==> config.mk <==
export PLATFORM = asap7
export DESIGN_NAME = mem_arbiter
export DESIGN_NICKNAME = d
export VERILOG_FILES = /design/src/rtl/mem_arb_pkg.sv /design/src/rtl/mem_arb_grant.sv /design/src/rtl/mem_arbiter.sv
export SDC_FILE = /design/constraint.sdc
export NUM_CORES = 1
export LEC_CHECK = 0
export BUFFER_PORTS_ARGS = -buffer_cell BUFx4_ASAP7_75t_R
export CAP_MARGIN = 20
export CELL_PAD_IN_SITES_DETAIL_PLACEMENT = 1
export CELL_PAD_IN_SITES_GLOBAL_PLACEMENT = 1
export CORE_ASPECT_RATIO = 2
export CORE_MARGIN = 3
export CORE_UTILIZATION = 30
export CORNER = TC
export DETAILED_ROUTE_END_ITERATION = 10
export MAX_ROUTING_LAYER = M5
export PLACE_DENSITY_LB_ADDON = 0.1
export SYNTH_ARGS = -nofsm -noshare
export SYNTH_HDL_FRONTEND = slang
export SYNTH_SLANG_ARGS = --single-unit
==> constraint.sdc <==
# times in ps, capacitances in fF
create_clock -name clk -period 215 [get_ports clk]
set_input_delay 32.25 -clock clk [delete_from_list [all_inputs] [get_ports clk]]
set_output_delay 32.25 -clock clk [all_outputs]
set_load 5 [all_outputs]
==> src/rtl/mem_arb_pkg.sv <==
// Shared types for the instruction/data memory arbiter.
// The response state doubles as the owner of the in-flight RAM access.
// Imported by the arbiter RTL and by any monitor that decodes owners.
package mem_arb_pkg;

    // Owner of the access issued in the previous cycle.
    // IDLE: nothing in flight.
    // INST_RSP: fetch response due.
    // DATA_RSP: load or store response due.
    typedef enum logic [1:0] {
        IDLE     = 2'd0,
        INST_RSP = 2'd1,
        DATA_RSP = 2'd2
    } rsp_state_e;

    // Next response owner from this cycle's grants.
    // The grants are mutually exclusive.
    function automatic rsp_state_e next_rsp_state(input logic ignt, input logic dgnt);
        rsp_state_e s;
        s = IDLE;
        if (dgnt) begin
            s = DATA_RSP;
        end else if (ignt) begin
            s = INST_RSP;
        end
        return s;
    endfunction

endpackage

==> src/rtl/mem_arb_grant.sv <==
// Grant logic: data port wins unless the fetch has been starved STARVE_LIMIT times.
// Latency: combinational grants, with the streak counter registered.
// Backpressure: the loser simply gets no grant; the top turns that into a stall.
//
// Ports:
//   clk, rst_n  clock and asynchronous active-low reset; grants are forced low during reset.
//   ireq, dreq  fetch and data requests.
//   ignt, dgnt  one-hot-or-zero grants.
module mem_arb_grant #(
    parameter int STARVE_LIMIT = 4
) (
    input  logic clk,
    input  logic rst_n,
    input  logic ireq,
    input  logic dreq,
    output logic ignt,
    output logic dgnt
);

    localparam int SW = $clog2(STARVE_LIMIT + 1);
    localparam logic [SW-1:0] LIMIT = SW'(STARVE_LIMIT);

    logic [SW-1:0] streak_q;
    logic [SW-1:0] streak_d;
    logic          starved;

    always_comb begin
        starved  = ireq && (streak_q == LIMIT);
        dgnt     = rst_n & dreq & ~starved;
        ignt     = rst_n & ireq & ~dgnt;
        streak_d = streak_q;
        // The streak counts only data wins taken while a fetch waits.
        // A fetch win, or no fetch pending, restarts the count.
        if (ignt || !ireq) begin
            streak_d = '0;
        end else if (dgnt && (streak_q != LIMIT)) begin
            streak_d = streak_q + 1'b1;
        end
    end

    always_ff @(posedge clk or negedge rst_n) begin
        if (!rst_n) begin
            streak_q <= '0;
        end else begin
            streak_q <= streak_d;
        end
    end

endmodule

==> src/rtl/mem_arbiter.sv <==
// Shares one synchronous single-port RAM between the core's fetch and load/store ports.
// Latency: issue in the request cycle; response flag and data one cycle after the grant.
// Backpressure: stall_o is high while any pending request is not granted; the core holds its request.
//
// Ports:
//   clk, rst_n                 clock and asynchronous active-low reset.
//   inst_ce_i, inst_addr_i     fetch request.
//   inst_o, inst_valid_o       fetched word (held) and its update strobe.
//   data_ce_i, data_we_i       load and store requests.
//   data_addr_i, data_wdata_i  address and store data.
//   data_rdata_o, data_ready_o load data (held) and completion strobe.
//   stall_o                    a pending request lost arbitration this cycle.
//   mem_en_o, mem_we_o, mem_addr_o, mem_wdata_o, mem_rdata_i  RAM port.
module mem_arbiter
    import mem_arb_pkg::*;
#(
    parameter int ADDR_WIDTH   = 32,
    parameter int DATA_WIDTH   = 32,
    parameter int STARVE_LIMIT = 4
) (
    input  logic                  clk,
    input  logic                  rst_n,
    input  logic                  inst_ce_i,
    input  logic [ADDR_WIDTH-1:0] inst_addr_i,
    output logic [DATA_WIDTH-1:0] inst_o,
    output logic                  inst_valid_o,
    input  logic                  data_ce_i,
    input  logic                  data_we_i,
    input  logic [ADDR_WIDTH-1:0] data_addr_i,
    input  logic [DATA_WIDTH-1:0] data_wdata_i,
    output logic [DATA_WIDTH-1:0] data_rdata_o,
    output logic                  data_ready_o,
    output logic                  stall_o,
    output logic                  mem_en_o,
    output logic                  mem_we_o,
    output logic [ADDR_WIDTH-1:0] mem_addr_o,
    output logic [DATA_WIDTH-1:0] mem_wdata_o,
    input  logic [DATA_WIDTH-1:0] mem_rdata_i
);

    logic ireq;
    logic dreq;
    logic ignt;
    logic dgnt;

    assign ireq = inst_ce_i;
    assign dreq = data_ce_i | data_we_i;

    mem_arb_grant #(
        .STARVE_LIMIT (STARVE_LIMIT)
    ) u_grant (
        .clk   (clk),
        .rst_n (rst_n),
        .ireq  (ireq),
        .dreq  (dreq),
        .ignt  (ignt),
        .dgnt  (dgnt)
    );

    rsp_state_e            state_q;
    rsp_state_e            state_d;
    logic                  is_load_q;
    logic                  is_load_d;
    logic [DATA_WIDTH-1:0] inst_hold_q;
    logic [DATA_WIDTH-1:0] inst_hold_d;
    logic [DATA_WIDTH-1:0] data_hold_q;
    logic [DATA_WIDTH-1:0] data_hold_d;

    always_comb begin
        state_d = next_rsp_state(ignt, dgnt);
        // A store wins over data_ce_i.
        // Remember the access kind so the response knows whether to load data.
        is_load_d = is_load_q;
        if (dgnt) begin
            is_load_d = ~data_we_i;
        end

        mem_en_o    = dgnt | ignt;
        mem_we_o    = dgnt & data_we_i;
        mem_addr_o  = '0;
        mem_wdata_o = '0;
        if (dgnt) begin
            mem_addr_o  = data_addr_i;
            mem_wdata_o = data_wdata_i;
        end else if (ignt) begin
            mem_addr_o = inst_addr_i;
        end

        // Gated by rst_n so the core sees no stall while the arbiter is held in reset.
        stall_o = rst_n & ((ireq & ~ignt) | (dreq & ~dgnt));

        inst_valid_o = (state_q == INST_RSP);
        data_ready_o = (state_q == DATA_RSP);
        inst_hold_d  = inst_hold_q;
        data_hold_d  = data_hold_q;
        inst_o       = inst_hold_q;
        data_rdata_o = data_hold_q;
        // In the response cycle the RAM word bypasses straight to the port.
        // The hold register catches the same word for the following cycles.
        if (state_q == INST_RSP) begin
            inst_o      = mem_rdata_i;
            inst_hold_d = mem_rdata_i;
        end
        if ((state_q == DATA_RSP) && is_load_q) begin
            data_rdata_o = mem_rdata_i;
            data_hold_d  = mem_rdata_i;
        end
    end

    always_ff @(posedge clk or negedge rst_n) begin
        if (!rst_n) begin
            state_q     <= IDLE;
            is_load_q   <= 1'b0;
            inst_hold_q <= '0;
            data_hold_q <= '0;
        end else begin
            state_q     <= state_d;
            is_load_q   <= is_load_d;
            inst_hold_q <= inst_hold_d;
            data_hold_q <= data_hold_d;
        end
    end

endmodule

==> flow_metrics.py, run 1 <==
metrics = {
    "detailed_routing": {
        "dr_wl_m4_um": 547,
        "vias": 5865,
        "drt_iter0_drc": 41,
        "antenna_left": 0,
        "dr.pass1.iters": 4,
        "routed_wl_um": 3030,
        "wl_per_cell_um": 3.19,
        "routed_via_density": 6.17,
        "drc": 0,
        "wl_m2_um": 831,
        "route.m3.wl_um": 1440,
    },
    "worst_setup_path": {
        "worstPathArrival_ps": 299,
        "crit_required_ps": 183,
        "r2r-end": "is_load_q",
        "regToRegStartpoint": "u_grant.streak_q[0]",
        "start_kind": "flip-flop",
        "reg2reg_slack_ps": -18,
        "worstSetupPathType": "flip-flop to primary output",
        "end_kind": "primary output",
        "crit_slowest_cell": "DFFASRHQNx1",
        "slowest_delay_ps": 65,
        "reg2regPathDepth": 6,
        "cp_max_fo": 7,
        "path_cells": "BUFx6f, INVx6, OA31x2, BUFx4f, AO32x2, BUFx4",
    },
    "outcome": {
        "violations": "negative setup slack",
        "status": "finished, violations left",
    },
    "synth": {
        "synth_area_um2": 55.4,
        "ys.flop_type": "DFFASRHQNx1",
        "syn_inst": 402,
        "yosysTopAreaCell": "DFFASRHQNx1",
        "yosysMostFrequentCell": "INVx1",
        "synth_top_area_share": 0.479,
        "yosys_register_bits": 70,
        "synth_common_cells": "INVx1, DFFASRHQNx1, OA21x2, AND2x2, AO32x1",
        "ys_warn_count": 1,
        "yosysSeqAreaShare": 0.479,
        "synthDistinctLibCells": 22,
        "synth_async_sr_flop_share": 1.00,
        "yosys-top-cells-area": "DFFASRHQNx1, OA21x2, AO32x1, AND2x2, OR4x1",
        "syn-mean-instance-area_um2": 0.138,
    },
    "cells_and_area": {
        "nNetsFinal": 939,
        "stdcell_count": 951,
        "fillers": 1309,
        "seqCellArea_um2": 26.5,
        "diodes": 0,
        "multiInputGateArea_um2": 26.3,
        "area_delta_synth_final_pct": 96.4,
        "final_layout_size_suffix_gt1_frac": 0.646,
        "final_util": 0.602,
    },
    "clocking": {
        "clockBufferDepth": 2,
        "ctsHtreeMaxLevel": 3,
        "tritoncts": "built",
        "clockRootBuffer": "BUFx4",
        "cts_sinks": 70,
        "cts-buffers-inserted": 9,
        "hold_buffers": 0,
        "insertion_delay_ps": 63,
        "cts.clk_slew.worst_paths_ps": 23,
    },
    "floorplanning": {
        "fp-row-count": 70,
        "dieHeight_um": 25.2,
        "ioPinCount": 266,
        "die-area_um2": 393,
        "core-area_um2": 181,
        "dieWidth_um": 15.6,
        "start_util": 0.307,
    },
    "global_routing": {
        "grt_pass1_wl_um": 4030,
        "grt_max_degree": 75,
        "grt_use_total": 0.111,
        "first_global_vias": 5852,
        "overflow": 0,
    },
    "hold_path": {
        "min_to": "u_grant.streak_q[1]",
        "hp-start": "inst_ce_i",
        "hold_path_depth": 3,
        "hp-class": "input port to flip-flop",
    },
    "timing": {
        "slew_violations": 0,
        "fmax_mhz": 3020,
        "fin_skew_ps": 3.69,
        "rsz0062_at_grt": "true",
        "finalHoldViolCount": 0,
        "relSlewSlack": 0.500,
        "finalWorstSetupSlack_ps": -116,
        "final.period_utilization": 1.54,
        "fin_crit_ps": 331,
        "tightestPinTransition_ps": 160,
        "finalSetupViolations": 157,
    },
    "placement": {
        "post-place-ws_ps": -46.3,
        "hpwl_um": 2260,
        "io_buffer_count": 265,
        "dp.cells": 875,
        "gp_congestion": 0.613,
    },
    "pwr": {
        "ir_drop_v": 0.00559,
        "p_leak_uw": 0.111,
        "power_density_mw_per_mm2": 15900,
    },
    "flow_run": {
        "maxCapViolCount": 0,
    },
}
[cell type report]
cell class,instances,share of cell area
tie cells,70,0.0282
flip-flops and latches,70,0.244
inverters,73,0.0307
clock inverters,4,0.00335
clock buffers,12,0.0117
multi-input cells,229,0.242
repair buffers,353,0.403
well taps,140,0.0375
[logic make-up after synthesis]
logic type / share of synthesized area
flip-flops: 0.479
AO/OA/AOI/OAI: 0.212
other: 0.000790
buffers and inverters: 0.115
AND/OR/NAND/NOR: 0.193
[state kept, by name, summed over array words and instances, names as in the netlist]
signal,flops
data_hold_q,32
inst_hold_q,32
is_load_q,1
state_q,2
u_grant.streak_q,3
[timing repair]
action | in CTS | in global routing
cloned | 14 | 9
resized for setup | 281 | 52
endpoints found under the setup margin | 147 | 156
setup buffers | 23 | 18
pin swaps | 55 | 32
hold endpoints to repair | 0 | 0
[through the flow]
stage | hold WS (ps) | area, um^2 | TNS [ps] | total power, uW
global placement | 70.6 | 92.7 | -5204 | 1280
finish | 13.1 | 109 | -13600 | 1730
global route | 8.24 | 109 | -15335 | 1790
detailed placement | 70.7 | 92.7 | -5291 | 1290
CTS | 12.2 | 105 | -13490 | 1700
floorplan | 11.1 | 62.0 | -1777 | 961
[layout by cell type, fill, tap and decap left out, drive strengths merged]
cell / count
AND2: 43
AND3: 5
AND4: 3
AO31: 1
AO32: 33
BUF: 365
DFFASRHQN: 70
INV: 77
NAND2: 4
NOR2: 2
OA21: 68
OA22: 1
OA31: 2
OAI22: 1
OR2: 2
OR3: 32
OR4: 32
TIEHI: 70
[worst max-delay path by stage]
stage                              from               end  slack (ps)  cells after the start
floorplan           u_grant.streak_q[2]    mem_addr_o[21]         -23                      4
global placement             state_q[0]  data_rdata_o[17]         -45                      4
detailed placement  u_grant.streak_q[0]     mem_addr_o[4]         -46                      4
CTS                 u_grant.streak_q[0]     mem_addr_o[1]        -120                      6
global route        u_grant.streak_q[0]     mem_addr_o[1]        -128                      6
finish              u_grant.streak_q[0]     mem_addr_o[9]        -116                      6
[report_power, final]
| part | internal [uW] | total [uW] | switching [uW] |
|---|---|---|---|
| sequential | 468 | 497 | 28.3 |
| combinational | 511 | 970 | 459 |
| clock | 113 | 258 | 145 |
| total | 1090 | 1730 | 633 |
[routing by layer]
metal,track usage,share of wire,vias to the layer above
M1,-,-,2128
M2,0.127,0.27,3189
M3,0.168,0.48,428
M4,0.0881,0.18,120
M5,0.0408,0.070,0
M6,-,0,0
M7,-,0,-
[worst max-delay path: cells and delay by family, from the launching register on]
kind | cells | cell delay (ps)
AO/OA/AOI/OAI | 2 | 73
buffers and inverters | 4 | 93
flip-flops | 1 | 65
Power figures use the tool's default switching activity.
==> run 2: changes to the inputs <==
==> constraint.sdc (replaced) <==
# times in ps, capacitances in fF
create_clock -name clk -period 215 [get_ports clk]
set_input_delay 32.25 -clock clk [delete_from_list [all_inputs] [get_ports clk]]
set_output_delay 32.25 -clock clk [all_outputs]
set_load 2 [all_outputs]
==> flow_metrics.py, run 2 (same netlist as run 1, synthesis figures left out) <==
metrics = {
    "timing": {
        "fin_crit_ps": 324,
        "fin_skew_ps": 4.40,
        "finalWorstSetupSlack_ps": -109,
        "relSlewSlack": 0.520,
        "final.period_utilization": 1.51,
        "rsz0062_at_grt": "true",
        "finalHoldViolCount": 0,
        "slew_violations": 0,
        "finalSetupViolations": 146,
        "fmax_mhz": 3090,
        "tightestPinTransition_ps": 154,
    },
    "worst_setup_path": {
        "crit_required_ps": 183,
        "regToRegStartpoint": "state_q[1]",
        "worstSetupPathType": "flip-flop to primary output",
        "slowest_delay_ps": 75,
        "critPathMostFrequentCell": "BUFx6f",
        "cp_max_fo": 6,
        "crit_slowest_cell": "DFFASRHQNx1",
        "reg2regPathDepth": 6,
        "r2r-end": "data_hold_q[17]",
        "cp-endpoint": "data_rdata_o[27]",
        "crit_start": "state_q[1]",
        "reg2reg_slack_ps": -13,
        "worstPathArrival_ps": 292,
        "path_cells": "BUFx3, BUFx6f, BUFx12f, OR4x1, OA21x2, BUFx6f",
        "start_kind": "flip-flop",
        "end_kind": "primary output",
    },
    "pwr": {
        "p_leak_uw": 0.106,
        "ir_drop_v": 0.00558,
        "power_density_mw_per_mm2": 14900,
    },
    "cells_and_area": {
        "diodes": 0,
        "top_regs": "data_hold_q: 32 flops, inst_hold_q: 32 flops, u_grant.streak_q: 3 flops",
        "layout_commonest_cell": "BUFx4",
        "final_cell_mix": "BUFx4, BUFx6f, DFFASRHQNx1, TIEHIx1, INVx1",
        "final_layout_size_suffix_gt1_frac": 0.604,
        "stdcell_count": 935,
        "final_area_um2": 106,
        "nNetsFinal": 923,
        "area_delta_synth_final_pct": 91.9,
    },
    "floorplanning": {
        "start_util": 0.307,
        "fp-row-count": 70,
        "die-area_um2": 393,
        "dieHeight_um": 25.2,
        "core-area_um2": 181,
        "dieWidth_um": 15.6,
        "ioPinCount": 266,
    },
    "global_routing": {
        "grt_max_degree": 75,
        "grt_use_total": 0.110,
        "grt_pass1_wl_um": 3970,
        "first_global_vias": 5786,
        "overflow": 0,
    },
    "placement": {
        "hpwl_um": 2280,
        "dp.cells": 869,
        "gp_congestion": 0.632,
        "post-place-ws_ps": -33.8,
        "io_buffer_count": 265,
        "placed_area_um2": 91.6,
    },
    "clocking": {
        "cts_sinks": 70,
        "clockRootBuffer": "BUFx4",
        "insertion_delay_ps": 64,
        "hold_buffers": 0,
        "cts.clk_slew.worst_paths_ps": 24,
        "clockBufferDepth": 2,
        "cts-buffers-inserted": 9,
        "ctsHtreeMaxLevel": 3,
        "tritoncts": "built",
    },
    "flow_run": {
        "maxCapViolCount": 0,
    },
    "outcome": {
        "status": "finished, violations left",
        "violations": "negative setup slack",
    },
    "detailed_routing": {
        "drc": 0,
        "routed_via_density": 6.17,
        "route.m3.wl_um": 1490,
        "highest_layer": "M5",
        "wl_m2_um": 763,
        "drt_iter0_drc": 89,
        "routed_wl_um": 2950,
        "vias": 5768,
        "wl_per_cell_um": 3.15,
        "antenna_left": 0,
        "dr.pass1.iters": 4,
        "dr_wl_m4_um": 509,
    },
    "hold_path": {
        "hp-class": "input port to asynchronous set/reset pin",
    },
}
## run 2: critical path, delay by kind of cell (launching register included)
kind,cells,cell delay [ps]
simple gates,1,38
compound gates,1,22
buf+inv,4,90
flops,1,75
## run 2: power by group
group	total [uW]	internal [uW]	switching (uW)
Sequential	496	468	28.0
Clock	286	142	144
Combinational	799	477	321
Total	1580	1090	493
## run 2: layer usage
metal / up-vias / track usage
M3: 422 / 0.177
M2: 3131 / 0.119
M1: 2096 / -
M6: 0 / -
M5: 0 / 0.0375
M7: - / -
M4: 119 / 0.0828
## run 2: stage by stage
step	hold slack (ps)	total power [uW]	setup TNS, ps	utilization
after CTS	12.7	1550	-12459	0.563
final	7.11	1580	-12226	0.588
after global placement	70.6	1140	-3458	0.507
after detailed placement	70.7	1150	-3614	0.507
after global routing	10.5	1640	-13537	0.588
after floorplan	11.1	821	-780	-
## run 2: layout make-up
class	instances	area [um^2]
Inverter	73	3.38
Timing Repair Buffer	337	41.7
Fill cell	1303	74.4
Tap cell	140	4.08
Tie cell	70	3.06
Multi-Input combinational cell	229	25.6
Clock buffer	13	1.57
Sequential cell	70	26.5
Clock inverter	3	0.292
## run 2: timing repair
item                       4_1_cts  5_1_grt
setup buffers                   19       16
resized for setup              206       93
gates cloned                    12        6
setup endpoints to repair      133      141
pin swaps                       40       38
## run 2: how the worst min path moves through the flow
| stage | startpoint | endpoint | slack [ps] |
|---|---|---|---|
| floorplan | rst_n | data_hold_q[0] | 11 |
| finish | rst_n | state_q[0] | 7 |
| global route | inst_ce_i | u_grant.streak_q[1] | 10 |
| CTS | inst_ce_i | u_grant.streak_q[1] | 13 |
| detailed placement | data_hold_q[13] | data_hold_q[13] | 71 |
| global placement | inst_hold_q[4] | inst_hold_q[4] | 71 |
==> run 3: changes to the inputs <==
--- a/config.mk
+++ b/config.mk
@@ -5,13 +5,14 @@
 export SDC_FILE = /design/constraint.sdc
 export NUM_CORES = 1
 export LEC_CHECK = 0
+export ABC_AREA = 1
 export BUFFER_PORTS_ARGS = -buffer_cell BUFx4_ASAP7_75t_R
 export CAP_MARGIN = 20
 export CELL_PAD_IN_SITES_DETAIL_PLACEMENT = 1
 export CELL_PAD_IN_SITES_GLOBAL_PLACEMENT = 1
 export CORE_ASPECT_RATIO = 2
 export CORE_MARGIN = 3
-export CORE_UTILIZATION = 30
+export CORE_UTILIZATION = 32
 export CORNER = TC
 export DETAILED_ROUTE_END_ITERATION = 10
 export MAX_ROUTING_LAYER = M5
==> flow_metrics.py, run 3 <==
metrics = {
    "global_routing": {
        "grt_pass1_wl_um": 3850,
        "grt_use_total": 0.105,
        "overflow": 0,
        "first_global_vias": 5773,
        "grt_max_degree": 68,
    },
    "placement": {
        "gp_congestion": 0.616,
        "hpwl_um": 2150,
        "placed_area_um2": 100,
        "io_buffer_count": 265,
    },
    "timing": {
        "fin_setup_tns_ps": -14170,
        "fmax_mhz": 3020,
        "relSlewSlack": 0.293,
        "finalWorstSetupSlack_ps": -116,
        "finalHoldViolCount": 0,
        "fin_skew_ps": 4.06,
        "finalSetupViolations": 185,
        "final.period_utilization": 1.54,
        "tightestPinTransition_ps": 226,
        "rsz0062_at_grt": "true",
        "timing.hold.ws_ps": 14.1,
        "slew_violations": 0,
        "fin_crit_ps": 331,
    },
    "worst_setup_path": {
        "crit_required_ps": 183,
        "worstSetupPathType": "flip-flop to primary output",
        "worstPathArrival_ps": 299,
        "start_kind": "flip-flop",
        "end_kind": "primary output",
        "cp_max_fo": 22,
    },
    "clocking": {
        "tritoncts": "built",
        "clockRootBuffer": "BUFx4",
        "cts-buffers-inserted": 9,
        "cts.clk_slew.worst_paths_ps": 25,
        "cts_sinks": 70,
        "ctsHtreeMaxLevel": 3,
        "clockBufferDepth": 2,
        "insertion_delay_ps": 64,
    },
    "cells_and_area": {
        "final_cell_mix": "BUFx4, DFFASRHQNx1, TIEHIx1, BUFx6f, BUFx3",
        "diodes": 0,
        "fillers": 1325,
        "layout_commonest_cell": "BUFx4",
        "nNetsFinal": 977,
        "final_area_um2": 116,
        "multiInputGateArea_um2": 34.3,
        "seqCellArea_um2": 26.5,
        "top_regs": "data_hold_q: 32 flops, inst_hold_q: 32 flops, u_grant.streak_q: 3 flops",
        "area_delta_synth_final_pct": 91.5,
        "final_util": 0.625,
        "final_layout_size_suffix_gt1_frac": 0.618,
    },
    "detailed_routing": {
        "wl_m2_um": 743,
        "routed_wl_um": 2700,
        "vias": 5484,
        "routed_via_density": 5.53,
        "wl_per_cell_um": 2.72,
        "dr_wl_m4_um": 447,
        "route.m3.wl_um": 1270,
        "drt_iter0_drc": 66,
        "drc": 0,
        "dr.pass1.iters": 4,
        "antenna_left": 0,
    },
    "synth": {
        "yosys_register_bits": 70,
        "yosys-top-cells-area": "DFFASRHQNx1, NAND2x1, NOR2x1, AO21x1, NAND3x1",
        "yosysTopAreaCell": "DFFASRHQNx1",
        "synth_common_cells": "NAND2x1, DFFASRHQNx1, NOR2x1, AO21x1, NAND3x1",
        "synth_area_um2": 60.5,
        "yosysSeqAreaShare": 0.439,
        "yosysMostFrequentCell": "NAND2x1",
        "ys.flop_type": "DFFASRHQNx1",
        "ys_warn_count": 1,
        "synthDistinctLibCells": 26,
        "synth_async_sr_flop_share": 1.00,
        "syn-mean-instance-area_um2": 0.152,
        "synth_top_area_share": 0.439,
        "syn_inst": 399,
    },
    "pwr": {
        "ir_drop_v": 0.00562,
        "p_leak_uw": 0.111,
        "power_density_mw_per_mm2": 14000,
        "p_total_uw": 1630,
    },
    "outcome": {
        "violations": "negative setup slack",
        "status": "finished, violations left",
    },
    "floorplanning": {
        "die-area_um2": 400,
        "dieWidth_um": 15.7,
        "dieHeight_um": 25.4,
        "fp-row-count": 71,
        "core-area_um2": 185,
        "start_util": 0.326,
        "ioPinCount": 266,
    },
    "hold_path": {
        "hp-class": "input port to flip-flop",
    },
    "flow_run": {
        "maxCapViolCount": 0,
    },
}
==> run 3: changes by cell type after synthesis, sizes merged, moves of 3 or more <==
cell and delta:
OR3 -32, AO21 +64, AND2 -4, INV -61, OA21 -67, OR4 -32
NAND2 +70, NAND3 +33, AO32 -33, OAI21 +3, BUF -6, AND4 -3
NOR2 +66
==> run 3: worst paths after layout <==
check	end	slack [ps]	startpoint	cells after the start
worst min-delay path	data_hold_q[10]	14	mem_rdata_i[10]	3
worst min register to register	data_hold_q[16]	75	data_hold_q[16]	2
worst max register to register	data_hold_q[17]	-22	is_load_q	7
max in group asynchronous	inst_hold_q[24]	66	rst_n	5
worst max-delay path	mem_wdata_o[13]	-116	u_grant.streak_q[0]	7
min in group asynchronous	u_grant.streak_q[1]	20	rst_n	4
==> run 3: layout make-up <==
cell class              instances  share of cell area
repair buffers                395               0.393
multi-input cells             286               0.296
flip-flops and latches         70               0.229
well taps                     142              0.0357
tie cells                      70              0.0264
clock buffers                  10             0.00969
inverters                      12             0.00478
clock inverters                 6             0.00466
==> run 3: metrics by stage <==
stage	setup WS, ps	std cells
6_report	-116	991
2_1_floorplan	-49.9	468
3_5_place_dp	-45.7	909
3_3_place_gp	-42.6	909
5_1_grt	-131	991
4_1_cts	-121	982
==> run 3: what timing repair did <==
action,4_1_cts,5_1_grt
cloned,13,1
pin swaps,38,21
hold buffers,17,1
setup endpoints to repair,163,191
setup buffers,53,36
endpoints found under the hold margin,25,3
resized for setup,213,41
==> run 3: routing by layer <==
layer / vias up / GRT usage / share of wire
M7: - / - / 0
M6: 0 / - / 0
M5: 0 / 0.0420 / 0.087
M4: 123 / 0.0686 / 0.17
M3: 380 / 0.161 / 0.47
M2: 2894 / 0.125 / 0.28
M1: 2087 / - / -
==> run 3: power breakdown <==
group	switching, uW	internal, uW	leakage [uW]
combinational	349	516	0.0976
clock	152	109	0.00202
sequential	64.7	437	0.0116
==> run 3: worst max-delay path, stage by stage (launching register included) <==
cell and delay, ps:
DFFASRHQNx1 71, NAND2x2 26, NOR2x2 13, AOI21x1 18, BUFx6f 24, BUFx24 27, AND2x4 22, BUFx4 24
==> run 3: logic make-up after synthesis <==
family,synth area share
DFF,0.439
buffers and inverters,0.0680
and+or+nand+nor,0.380
AOI/OAI and AO/OA,0.113
other,0.000723
